<file path="config.mk">
export PLATFORM = asap7
export DESIGN_NAME = instruction_fetch_unit_flat
export DESIGN_NICKNAME = d
export VERILOG_FILES = /design/src/rtl/instruction_fetch_unit_pkg.sv /design/src/rtl/instruction_fetch_unit_if.sv /design/src/rtl/instruction_fetch_unit.sv /design/src/flat_wrapper.sv
export SDC_FILE = /design/constraint.sdc
export NUM_CORES = 1
export LEC_CHECK = 0
export BUFFER_PORTS_ARGS = -buffer_cell BUFx2_ASAP7_75t_R
export CAP_MARGIN = 5
export CORE_MARGIN = 2
export CORE_UTILIZATION = 50
export CORNER = TC
export CTS_BUF_LIST = BUFx4_ASAP7_75t_R
export CTS_CLUSTER_SIZE = 10
export DETAILED_ROUTE_END_ITERATION = 6
export GPL_TIMING_DRIVEN = 1
export PLACE_DENSITY = 0.82
export SLEW_MARGIN = 20
export SYNTH_ARGS = -nofsm -noshare
export SYNTH_HDL_FRONTEND = slang
export SYNTH_SLANG_ARGS = --single-unit
</file>
<file path="constraint.sdc">
# times in ps, capacitances in fF
create_clock -name Clk_Core -period 300 [get_ports Clk_Core]
set_clock_uncertainty 20 [all_clocks]
set_input_delay 30 -clock Clk_Core [delete_from_list [all_inputs] [get_ports Clk_Core]]
set_output_delay 30 -clock Clk_Core [all_outputs]
set_load 0.5 [all_outputs]
</file>
<file path="src/rtl/instruction_fetch_unit_pkg.sv">
// Shared types and constants for the instruction fetch unit.
package instruction_fetch_unit_pkg;

    typedef enum logic [1:0] {
        S_REQ  = 2'd0,
        S_WAIT = 2'd1,
        S_HOLD = 2'd2
    } fetch_state_e;

    localparam logic [31:0] NOP_INSTR = 32'h0000_0013;

endpackage

</file>
<file path="src/rtl/instruction_fetch_unit_if.sv">
// Instruction memory request/response bus between fetch (master) and memory (slave).
interface instruction_fetch_unit_if;

    logic        Imem_Req_Valid;
    logic        Imem_Req_Ready;
    logic [31:0] Imem_Req_Addr;
    logic        Imem_Rsp_Valid;
    logic [31:0] Imem_Rsp_Data;

    modport master (
        output Imem_Req_Valid,
        output Imem_Req_Addr,
        input  Imem_Req_Ready,
        input  Imem_Rsp_Valid,
        input  Imem_Rsp_Data
    );

    modport slave (
        input  Imem_Req_Valid,
        input  Imem_Req_Addr,
        output Imem_Req_Ready,
        output Imem_Rsp_Valid,
        output Imem_Rsp_Data
    );

endinterface

</file>
<file path="src/rtl/instruction_fetch_unit.sv">
// Instruction fetch: one outstanding imem request, a single-entry buffer towards decode,
// and flush handling that discards responses belonging to a stale PC.
module instruction_fetch_unit
    import instruction_fetch_unit_pkg::*;
(
    input  logic                      Clk_Core,
    input  logic                      Rst_Core_N,
    input  logic [31:0]               Program_Count,
    input  logic                      Flush,
    instruction_fetch_unit_if.master  imem,
    input  logic                      Dec_Ready,
    output logic                      Fetch_Halt,
    output logic                      Instr_Valid,
    output logic [31:0]               Instr,
    output logic [31:0]               Instr_PC,
    output logic                      Instr_Fault
);

    fetch_state_e state_q, state_d;
    logic         discard_q, discard_d;
    logic [31:0]  pc_q, pc_d;
    logic         instr_valid_d;
    logic [31:0]  instr_d;
    logic [31:0]  instr_pc_d;
    logic         instr_fault_d;
    logic         misaligned;

    assign misaligned = (Program_Count[1:0] != 2'b00);

    always_ff @(posedge Clk_Core or negedge Rst_Core_N) begin
        if (!Rst_Core_N) begin
            state_q     <= S_REQ;
            discard_q   <= 1'b0;
            pc_q        <= '0;
            Instr_Valid <= 1'b0;
            Instr       <= NOP_INSTR;
            Instr_PC    <= '0;
            Instr_Fault <= 1'b0;
        end else begin
            state_q     <= state_d;
            discard_q   <= discard_d;
            pc_q        <= pc_d;
            Instr_Valid <= instr_valid_d;
            Instr       <= instr_d;
            Instr_PC    <= instr_pc_d;
            Instr_Fault <= instr_fault_d;
        end
    end

    always_comb begin
        state_d             = state_q;
        discard_d           = discard_q;
        pc_d                = pc_q;
        instr_valid_d       = Instr_Valid;
        instr_d             = Instr;
        instr_pc_d          = Instr_PC;
        instr_fault_d       = Instr_Fault;
        imem.Imem_Req_Valid = 1'b0;
        imem.Imem_Req_Addr  = Program_Count;
        Fetch_Halt          = 1'b1;

        // PC advances only on an accepted instruction or a redirect
        if (Rst_Core_N && (Flush || (state_q == S_HOLD && Dec_Ready))) begin
            Fetch_Halt = 1'b0;
        end

        unique case (state_q)
            S_REQ: begin
                imem.Imem_Req_Valid = Rst_Core_N && !misaligned;
                if (!misaligned) begin
                    if (imem.Imem_Req_Ready) begin
                        pc_d      = Program_Count;
                        discard_d = Flush;
                        state_d   = S_WAIT;
                    end
                end else if (!Flush) begin
                    instr_valid_d = 1'b1;
                    instr_d       = NOP_INSTR;
                    instr_pc_d    = Program_Count;
                    instr_fault_d = 1'b1;
                    state_d       = S_HOLD;
                end
            end
            S_WAIT: begin
                if (imem.Imem_Rsp_Valid) begin
                    discard_d = 1'b0;
                    if (Flush || discard_q) begin
                        state_d = S_REQ;
                    end else begin
                        instr_valid_d = 1'b1;
                        instr_d       = imem.Imem_Rsp_Data;
                        instr_pc_d    = pc_q;
                        instr_fault_d = 1'b0;
                        state_d       = S_HOLD;
                    end
                end else if (Flush) begin
                    discard_d = 1'b1;
                end
            end
            S_HOLD: begin
                if (Flush || Dec_Ready) begin
                    instr_valid_d = 1'b0;
                    instr_d       = NOP_INSTR;
                    instr_fault_d = 1'b0;
                    state_d       = S_REQ;
                end
            end
            default: state_d = S_REQ;
        endcase
    end

endmodule

</file>
<file path="src/flat_wrapper.sv">
// flat-port wrapper written by rule: the top's interface ports become plain ports
module instruction_fetch_unit_flat import instruction_fetch_unit_pkg::*;
  (Clk_Core, Rst_Core_N, Program_Count, Flush, Dec_Ready, Fetch_Halt, Instr_Valid, Instr, Instr_PC, Instr_Fault, imem_Imem_Req_Valid, imem_Imem_Req_Addr, imem_Imem_Req_Ready, imem_Imem_Rsp_Valid, imem_Imem_Rsp_Data);
  instruction_fetch_unit_if imem_i ();
  input  logic Clk_Core;
  input  logic Rst_Core_N;
  input  logic [31:0] Program_Count;
  input  logic Flush;
  input  logic Dec_Ready;
  output logic Fetch_Halt;
  output logic Instr_Valid;
  output logic [31:0] Instr;
  output logic [31:0] Instr_PC;
  output logic Instr_Fault;
  output wire logic [$bits(imem_i.Imem_Req_Valid)-1:0] imem_Imem_Req_Valid;
  output wire logic [$bits(imem_i.Imem_Req_Addr)-1:0] imem_Imem_Req_Addr;
  input wire logic [$bits(imem_i.Imem_Req_Ready)-1:0] imem_Imem_Req_Ready;
  input wire logic [$bits(imem_i.Imem_Rsp_Valid)-1:0] imem_Imem_Rsp_Valid;
  input wire logic [$bits(imem_i.Imem_Rsp_Data)-1:0] imem_Imem_Rsp_Data;
  assign imem_Imem_Req_Valid = imem_i.Imem_Req_Valid;
  assign imem_Imem_Req_Addr = imem_i.Imem_Req_Addr;
  assign imem_i.Imem_Req_Ready = imem_Imem_Req_Ready;
  assign imem_i.Imem_Rsp_Valid = imem_Imem_Rsp_Valid;
  assign imem_i.Imem_Rsp_Data = imem_Imem_Rsp_Data;
  instruction_fetch_unit u_core (.Clk_Core(Clk_Core), .Rst_Core_N(Rst_Core_N), .Program_Count(Program_Count), .Flush(Flush), .imem(imem_i), .Dec_Ready(Dec_Ready), .Fetch_Halt(Fetch_Halt), .Instr_Valid(Instr_Valid), .Instr(Instr), .Instr_PC(Instr_PC), .Instr_Fault(Instr_Fault));
endmodule
</file>
==> results of run 1 <==
worst register-to-register path, stage by stage (launching register included):
cell and delay [ps]:
DFFASRHQNx1 78, BUFx6f 32, AND3x2 41, BUFx12f 26
AO31x2 63, OA21x2 21
flip-flops by register name, indices dropped and copies added (netlist names):
register / cells
u_core.Instr: 32
u_core.Instr_PC: 32
u_core.pc_q: 32
u_core.state_q: 2
u_core.Instr_Fault: 1
u_core.Instr_Valid: 1
u_core.discard_q: 1
timing repair:
action                                 in CTS  in global routing
setup buffers                               3                  0
pin swaps                                   0                  3
setup endpoints to repair                  53                 63
cloned                                      0                  2
gates resized for setup                     0                 15
endpoints found under the hold margin     121                 20
hold buffers                              180                 25
power by group:
| part | internal (W) | switching, W |
|---|---|---|
| Sequential | 0.000531 | 0.0000714 |
| Clock | 0.0000614 | 0.000129 |
| Combinational | 0.000435 | 0.000352 |
| Total | 0.00103 | 0.000552 |
path summary, 6_finish.rpt:
kind | startpoint | end | slack, ps | cells after the start
min in group Clk_Core | Program_Count[21] | u_core.Instr_PC[21]$_DFFE_PN0P_ | 2 | 4
min reg2reg | u_core.Instr_Fault$_DFFE_PN0P_ | u_core.Instr_Fault$_DFFE_PN0P_ | 36 | 1
max in group asynchronous | Rst_Core_N | u_core.Instr[1]$_DFFE_PN1P_ | 185 | 4
max | u_core.state_q[1]$_DFFE_PN0P_ | u_core.Instr_PC[4]$_DFFE_PN0P_ | 0.4 | 5
max reg2reg | u_core.state_q[1]$_DFFE_PN0P_ | u_core.Instr_PC[4]$_DFFE_PN0P_ | 0.4 | 5
min | Rst_Core_N | u_core.Instr_PC[18]$_DFFE_PN0P_ | 1 | 4
per-stage QoR:
step | setup TNS (ps) | worst slack, ps
final | 0 | 0.396
after global routing | -24.4 | -6.28
after CTS | 0 | 4.20
after detailed placement | 0 | 2.61
after global placement | 0 | 6.10
after floorplan | 0 | 20.0
cell type report:
class,instances,area (µm²)
Fill cell,719,43.1
Sequential cell,101,38.3
Tie cell,101,4.42
Multi-Input combinational cell,254,30.9
Inverter,133,5.90
Clock buffer,9,0.919
Clock inverter,7,0.437
Timing Repair Buffer,402,31.0
Tap cell,92,2.68
cell usage in the layout, fill, tap and decap left out, drive strengths merged:
master,count
AO211,1
AND4,3
OR4,1
NOR2,1
AOI21,1
DFFASRHQN,101
INV,140
AO31,33
OR3,3
OR2,4
NAND3,2
AND3,35
OAI22,29
OAI21,3
AO21,34
NAND2,34
TIEHI,101
OA21,63
AND5,1
AND2,2
OA22,4
BUF,411
logic make-up after synthesis:
family,count (synthesis),share of synthesized area
buffers and inverters,206,0.155
AOI/OAI and AO/OA,168,0.277
DFF,101,0.470
and+or+nand+nor,86,0.0975
other,1,0.000537
routing by layer:
layer  vias up  GRT usage  routed length, µm
M2        3728      0.205                788
M6           0          0                  0
M4          80     0.0366                319
M5           0     0.0308                 95
M3         603      0.188               1090
M1        2546          -                  -
M7           -          0                  0
==> results.cfg, run 1 <==
[synthesis]
yosys.area.top_type = DFFASRHQNx1
postSynthAreaPerCell_um2 = 0.145
async_flop_share = 1.00
ys_types = 31
synthFlopType = DFFASRHQNx1
ys_seq_area_frac = 0.470
yosys-top-cells-area = DFFASRHQNx1 47%, AO31x2 9.4%, OA21x2 7.9%, INVx1 7.0%, OAI22x1 5.2%
yosysWarnings = 1
syn_inst = 562
yosysMostFrequentCell = INVx1
synth_common_cells = 130 x INVx1, 101 x DFFASRHQNx1, 63 x OA21x2, 51 x BUFx2, 35 x AND3x1
synth_top_cell_area_share = 0.470
syn-cell-area_um2 = 81.5
ys_ff_latch = 101

[sta]
hold_slack_ps = 1.23
final_max_slew_viol_count = 0
finalCriticalPeriod_ps = 300
max_slew.worst_pin.slew_ps = 120
max-slew-margin-rel = 0.625
hold_violations = 0
rsz0062_at_grt = true
setup_viol = 0
clock.fmax_ghz = 3.34
finalCritPeriodShare = 0.999

[critical_path]
path_max_fanout = 32
crit_chain = BUFx6f -> AND3x2 -> BUFx12f -> AO31x2 -> OA21x2
cp.buffers_inverters = 2
slowest_delay_ps = 78
crit_type = reg2reg
cp.arrival_ps = 328
critical_path.top_delay_family = flip-flops
slowest_stage = DFFASRHQNx1
worstSetupStartpointType = register
critPathCaptureType = register
required_ps = 329

[placement]
port_buffers = 169
dpl_cell_area_um2 = 97.1
gp_congestion = 0.561
place_hpwl_mm = 1.46
dp.cells = 873

[clock_network]
numClockSinks = 101
cts_buffer_depth = 2
clkTransAtPathRegs_ps = 29
cts_buffers = 9
insertion_delay_ps = 66
tritoncts = built
root_buffer = BUFx4
htree_num_levels = 3

[power_and_ir_drop]
irDropWorstVdd_mv = 3.90
p_per_area_mw_per_mm2 = 13800
p_total_w = 0.00158
leakage_nw = 84.7

[global_route]
grt_pass1_wl_mm = 3.46
gr-usage-all-layers = 0.0943
grt-ovfl-total = 0
grt_pass1_vias = 6344
grt_max_degree = 80

[finish]
antenna_cells = 0
utilization = 0.727
drive_gt1_frac = 0.533
fin_nets = 1072
stdcell_count = 1099
area_growth_pct = 40.5
final_area_um2 = 115

[routing]
drt_iter0_drc = 187
dr.pass1.iters = 4
viasPerCell = 6.33
totalWireLength_mm = 2.30
wl_per_cell_um = 2.09
ant_nets = 0
drc_errors = 0
via_count = 6957

[floorplanning]
dieArea_um2 = 281
initial_core_util = 0.517
die_y_um = 16.8
io_pins = 170
die_w_um = 16.8
rows = 46
core_um2 = 158

[run_status]
status = finished clean

[worst_hold_path]
min_path_type = in2async

[job]
maxCapViolations = 0
No activity file was read; power rests on OpenSTA's default activity.
==> run 2: changes to the inputs <==
ABC_AREA = 1   (was default)
PLACE_DENSITY = 0.75   (was 0.82)
==> results.cfg, run 2 <==
[run_status]
status = complete, but fails checks
violations = setup timing

[worst_hold_path]
min_path_type = in2reg

[sta]
finalCritPeriodShare = 1.06
clock.fmax_ghz = 3.15
max_slew.worst_pin.slew_ps = 128
layout_setup_ws_ps = -17.0
max-slew-margin-rel = 0.601
rsz0062_at_grt = true
final_max_slew_viol_count = 0
hold_violations = 0
finalCriticalPeriod_ps = 317
setup_viol = 69

[global_route]
gr-usage-all-layers = 0.0865
grt_max_degree = 102
grt_pass1_wl_mm = 3.67
grt_pass1_vias = 6787
grt-ovfl-total = 0

[routing]
drt_iter0_drc = 106
viasPerCell = 6.19
totalWireLength_mm = 2.38
dr.pass1.iters = 4
wl_per_cell_um = 2.01
via_count = 7307
ant_nets = 0
drc_errors = 0

[synthesis]
ys_ff_latch = 101
yosys-top-cells-area = DFFASRHQNx1 38%, OAI21x1 12%, NAND3x2 11%, NAND2x2 6.9%, NAND2x1 5.3%
yosysWarnings = 1
syn-cell-area_um2 = 99.9
yosys.area.top_type = DFFASRHQNx1
yosysMostFrequentCell = DFFASRHQNx1
postSynthAreaPerCell_um2 = 0.154
synth_common_cells = 101 x DFFASRHQNx1, 100 x OAI21x1, 74 x INVx1, 61 x NAND2x1, 52 x BUFx2
ys_types = 27
syn_inst = 649
synthFlopType = DFFASRHQNx1
async_flop_share = 1.00
synth_top_cell_area_share = 0.383
ys_seq_area_frac = 0.383

[finish]
multi_input_area_um2 = 51.0
final_cell_mix = 329 x BUFx2, 101 x DFFASRHQNx1, 101 x TIEHIx1
antenna_cells = 0
fin_nets = 1145
final_common_cell = BUFx2
utilization = 0.711
area_growth_pct = 37.5
drive_gt1_frac = 0.484
fillCellCount = 877
area.sequential_um2 = 38.3
top_regs = u_core.Instr: 32 flops, u_core.Instr_PC: 32 flops, u_core.pc_q: 32 flops

[critical_path]
required_ps = 328
cpMostUsedCell = BUFx6f
critPathCaptureType = register
slowest_stage = DFFASRHQNx1
slowest_delay_ps = 77
path_max_fanout = 8
crit_type = reg2reg
cp.arrival_ps = 345
worstSetupStartpointType = register
crit_chain = BUFx3 -> BUFx6f -> NAND2x2 -> NOR2x2 -> NOR2x1 -> NAND2x2 -> BUFx6f -> BUFx6f -> BUFx12f -> OAI21x1 -> NAND2x1

[placement]
port_buffers = 169
pre_cts_slack_ps = -11.5
place_hpwl_mm = 1.56
gp_congestion = 0.543

[power_and_ir_drop]
pwr-share-seq = 0.288
sw_frac_of_total = 0.449
leakage_nw = 104
p_per_area_mw_per_mm2 = 16600
p_int_w = 0.00125
irDropWorstVdd_mv = 6.25
p_comb_frac = 0.624
switchingPower_w = 0.00102
power_frac_clock = 0.089

[clock_network]
root_buffer = BUFx4
insertion_delay_ps = 68
cts_buffer_depth = 2
tritoncts = built
cts_buffers = 9
numClockSinks = 101
htree_num_levels = 3
clkTransAtPathRegs_ps = 30

[job]
maxCapViolations = 0

[floorplanning]
io_pins = 170
die_w_um = 18.1
rows = 51
dieArea_um2 = 329
initial_core_util = 0.517
die_y_um = 18.1
core_um2 = 193
## run 2: cell types whose count changed after synthesis, sizes merged, moves of 6 or more
cell | before | now
AO31 | 33 | 0
NAND2 | 34 | 108
INV | 133 | 78
NOR2 | 1 | 42
OA21 | 63 | 2
NAND3 | 2 | 66
OAI22 | 29 | 0
OAI21 | 3 | 100
AND3 | 35 | 29
BUF | 73 | 81
## run 2: cell type report
type                    instances  share of cell area
multi-input cells             388               0.371
inverters                      78              0.0262
flip-flops and latches        101               0.279
clock inverters                 5             0.00265
well taps                     102              0.0216
repair buffers                396               0.260
tie cells                     101              0.0322
clock buffers                  10             0.00743
## run 2: path summary, 6_finish.rpt
path / start / endpoint / slack (ps) / cells past startpoint
hold / removal: imem_Imem_Rsp_Data[24] / u_core.Instr[24]$_DFFE_PN0P_ / 5 / 5
setup reg to reg: u_core.state_q[0]$_DFFE_PN0P_ / u_core.Instr_PC[28]$_DFFE_PN0P_ / -17 / 11
max in group asynchronous: Rst_Core_N / u_core.Instr_PC[15]$_DFFE_PN0P_ / 131 / 7
min in group asynchronous: Rst_Core_N / u_core.Instr[11]$_DFFE_PN0P_ / 18 / 6
setup / recovery: u_core.state_q[0]$_DFFE_PN0P_ / u_core.Instr_PC[28]$_DFFE_PN0P_ / -17 / 11
hold reg to reg: u_core.Instr_Valid$_DFFE_PN0P_ / u_core.Instr_Valid$_DFFE_PN0P_ / 37 / 1
## run 2: routing by layer
metal	global-route usage	routed length, µm
M2	0.194	830
M3	0.167	1150
M4	0.0369	296
M5	0.0275	97
M6	0	0
M7	0	0
## run 2: worst max-delay path, delay by kind of cell, from the launching register on
family / cells / cell delay [ps]
simple gates: 5 / 75
compound gates: 1 / 11
buf+inv: 5 / 111
flops: 1 / 77
## run 2: kinds of logic (layout without fill, tap and decap cells)
family / Yosys count / count (layout) / share of synthesized area
buf+inv: 159 / 489 / 0.118
compound gates: 136 / 136 / 0.149
flops: 101 / 101 / 0.383
other cells: 1 / 101 / 0.000438
simple gates: 252 / 252 / 0.349
## run 2: metrics by stage
| step | hold WS [ps] | TNS, ps | cell area [µm²] | instances | power (W) |
|---|---|---|---|---|---|
| after detailed placement | 38.6 | -141 | 116 | 973 | 0.00185 |
| after CTS | 0.00540 | -351 | 132 | 1163 | 0.00218 |
| final | 4.76 | -750 | 137 | 1181 | 0.00228 |
| after global routing | 0.522 | -1349 | 137 | 1181 | 0.00237 |
| after global placement | 37.4 | -45.0 | 116 | 973 | 0.00184 |
| after floorplan | -16.7 | 0 | 104 | 749 | 0.00167 |
## run 2: timing repair
action / CTS / global route
gates cloned: 6 / 5
hold endpoints to repair: 195 / 26
hold buffers: 156 / 7
setup endpoints to repair: 53 / 99
pin swaps: 22 / 37
resized for setup: 36 / 55
setup buffers: 14 / 6
## run 2: power groups by stage
stage	combinational [W]	clock, W	sequential [W]
global placement	0.00117	0	0.000663
global route	0.00149	0.000216	0.000663
detailed placement	0.00118	0	0.000664
finish	0.00142	0.000202	0.000655
floorplan	0.00102	0	0.000653
CTS	0.00133	0.000204	0.000652
==> run 3: changes to the inputs <==
CELL_PAD_IN_SITES_DETAIL_PLACEMENT = 0   (was default)
CELL_PAD_IN_SITES_GLOBAL_PLACEMENT = 1   (was default)
CORE_UTILIZATION = 46   (was 50)
PLACE_DENSITY = default   (was 0.75)
PLACE_DENSITY_LB_ADDON = 0.1   (was default)
==> results.cfg, run 3 (same netlist as run 2, synthesis figures left out) <==
[worst_hold_path]
min_path_type = in2reg
hold_path_depth = 5
hold_start = imem_Imem_Rsp_Data[21]
holdPathEnd = u_core.Instr[21]$_DFFE_PN0P_

[clock_network]
numClockSinks = 101
cts_buffer_depth = 2
root_buffer = BUFx4
insertion_delay_ps = 67
htree_num_levels = 3
tritoncts = built
cts_buffers = 9
clkTransAtPathRegs_ps = 30

[finish]
final_cell_mix = 325 x BUFx2, 101 x DFFASRHQNx1, 101 x TIEHIx1
antenna_cells = 0
stdcell_count = 1175
final_common_cell = BUFx2
top_regs = u_core.Instr: 32 flops, u_core.Instr_PC: 32 flops, u_core.pc_q: 32 flops
drive_gt1_frac = 0.468
area_growth_pct = 34.6
fin_nets = 1132
utilization = 0.628

[sta]
rsz0062_at_grt = true
layout_setup_ws_ps = -8.65
finalCritPeriodShare = 1.03
final_max_slew_viol_count = 0
setup_viol = 39
max-slew-margin-rel = 0.512
hold_violations = 0
clock.fmax_ghz = 3.24
finalCriticalPeriod_ps = 309
max_slew.worst_pin.slew_ps = 156

[run_status]
status = complete, but fails checks
violations = setup timing

[routing]
dr.pass1.iters = 4
ant_nets = 0
drc_errors = 0
via_count = 7250
totalWireLength_mm = 2.44
drt_iter0_drc = 136
viasPerCell = 6.17
wl_per_cell_um = 2.07

[floorplanning]
dieArea_um2 = 351
die_y_um = 18.7
die_w_um = 18.7
initial_core_util = 0.467
io_pins = 170
rows = 54
core_um2 = 214

[critical_path]
cp.arrival_ps = 259
critPathCaptureType = primary output
crit_type = reg2out
required_ps = 250
worstSetupStartpointType = register
path_max_fanout = 3
ff2ff_path_depth = 9
reg2reg_to = u_core.Instr_PC[10]$_DFFE_PN0P_
r2r_start = u_core.state_q[1]$_DFFE_PN0P_
rrSetupSlack_ps = -7

[global_route]
gr-usage-all-layers = 0.0819
grt_pass1_vias = 7010
grt-ovfl-total = 0
grt_pass1_wl_mm = 3.69
grt_max_degree = 66

[placement]
place_hpwl_mm = 1.60
dp.cells = 976
gp_congestion = 0.545
port_buffers = 169

[power_and_ir_drop]
p_per_area_mw_per_mm2 = 16600
p_total_w = 0.00224
irDropWorstVdd_mv = 7.97
leakage_nw = 99.1

[job]
maxCapViolations = 0
run 3: worst max-delay path by stage:
stage	slack [ps]	endpoint	startpoint
after floorplan	27	u_core.Instr_PC[15]$_DFFE_PN0P_	u_core.state_q[0]$_DFFE_PN0P_
after global placement	4	u_core.Instr_PC[0]$_DFFE_PN0P_	u_core.state_q[1]$_DFFE_PN0P_
after detailed placement	-0.3	u_core.Instr_PC[0]$_DFFE_PN0P_	u_core.state_q[1]$_DFFE_PN0P_
after CTS	-8	Fetch_Halt	u_core.state_q[1]$_DFFE_PN0P_
after global routing	-17	Fetch_Halt	u_core.state_q[0]$_DFFE_PN0P_
final	-9	Fetch_Halt	u_core.state_q[0]$_DFFE_PN0P_
run 3: cell type report:
cell class                 instances  area (µm²)
fill                            1124        79.6
multi-input combinational        388        50.3
sequential                       101        38.3
timing repair buffer             382        33.2
tie                              101        4.42
inverter                          78        3.59
tap                              108        3.15
clock buffer                      10        1.02
clock inverter                     6       0.481
timing repair inverter             1      0.0437
run 3: repair_timing:
action | 4_1_cts | 5_1_grt
gates cloned | 3 | 8
hold buffers | 158 | 1
pin swaps | 2 | 3
setup buffers | 9 | 4
setup endpoints to repair | 16 | 96
gates resized for setup | 30 | 25
endpoints found under the hold margin | 115 | 1
run 3: worst max-delay path, stage by stage (launching register included):
cell and delay, ps:
DFFASRHQNx1 68, BUFx6f 24, INVx6 9, BUFx12f 16, OA21x2 22, OR3x1 31, BUFx3 21
run 3: metal layers:
| layer | vias up | share of wire | track usage | wire [µm] |
|---|---|---|---|---|
| M7 | - | 0 | 0 | 0 |
| M6 | 0 | 0 | 0 | 0 |
| M5 | 0 | 0.049 | 0.0283 | 119 |
| M4 | 104 | 0.087 | 0.0285 | 211 |
| M3 | 380 | 0.49 | 0.167 | 1200 |
| M2 | 4049 | 0.37 | 0.175 | 905 |
| M1 | 2717 | - | - | - |
run 3: report_power, final:
group	leakage, nW	total [W]	internal [W]	switching [W]
combinational	81.0	0.00138	0.000590	0.000789
clock	1.73	0.000211	0.0000694	0.000142
sequential	16.4	0.000650	0.000564	0.0000857
run 3: metrics by stage:
stage          hold WS (ps)  TNS, ps  setup slack (ps)  cell area, µm²
4_1_cts               0.158    -18.0             -7.77             131
6_report               3.38     -137             -8.65             135
3_3_place_gp           17.0        0              3.68             116
5_1_grt               0.439     -691             -17.0             135
3_5_place_dp           16.9   -0.380            -0.316             116
2_1_floorplan         -16.7        0              26.8             104
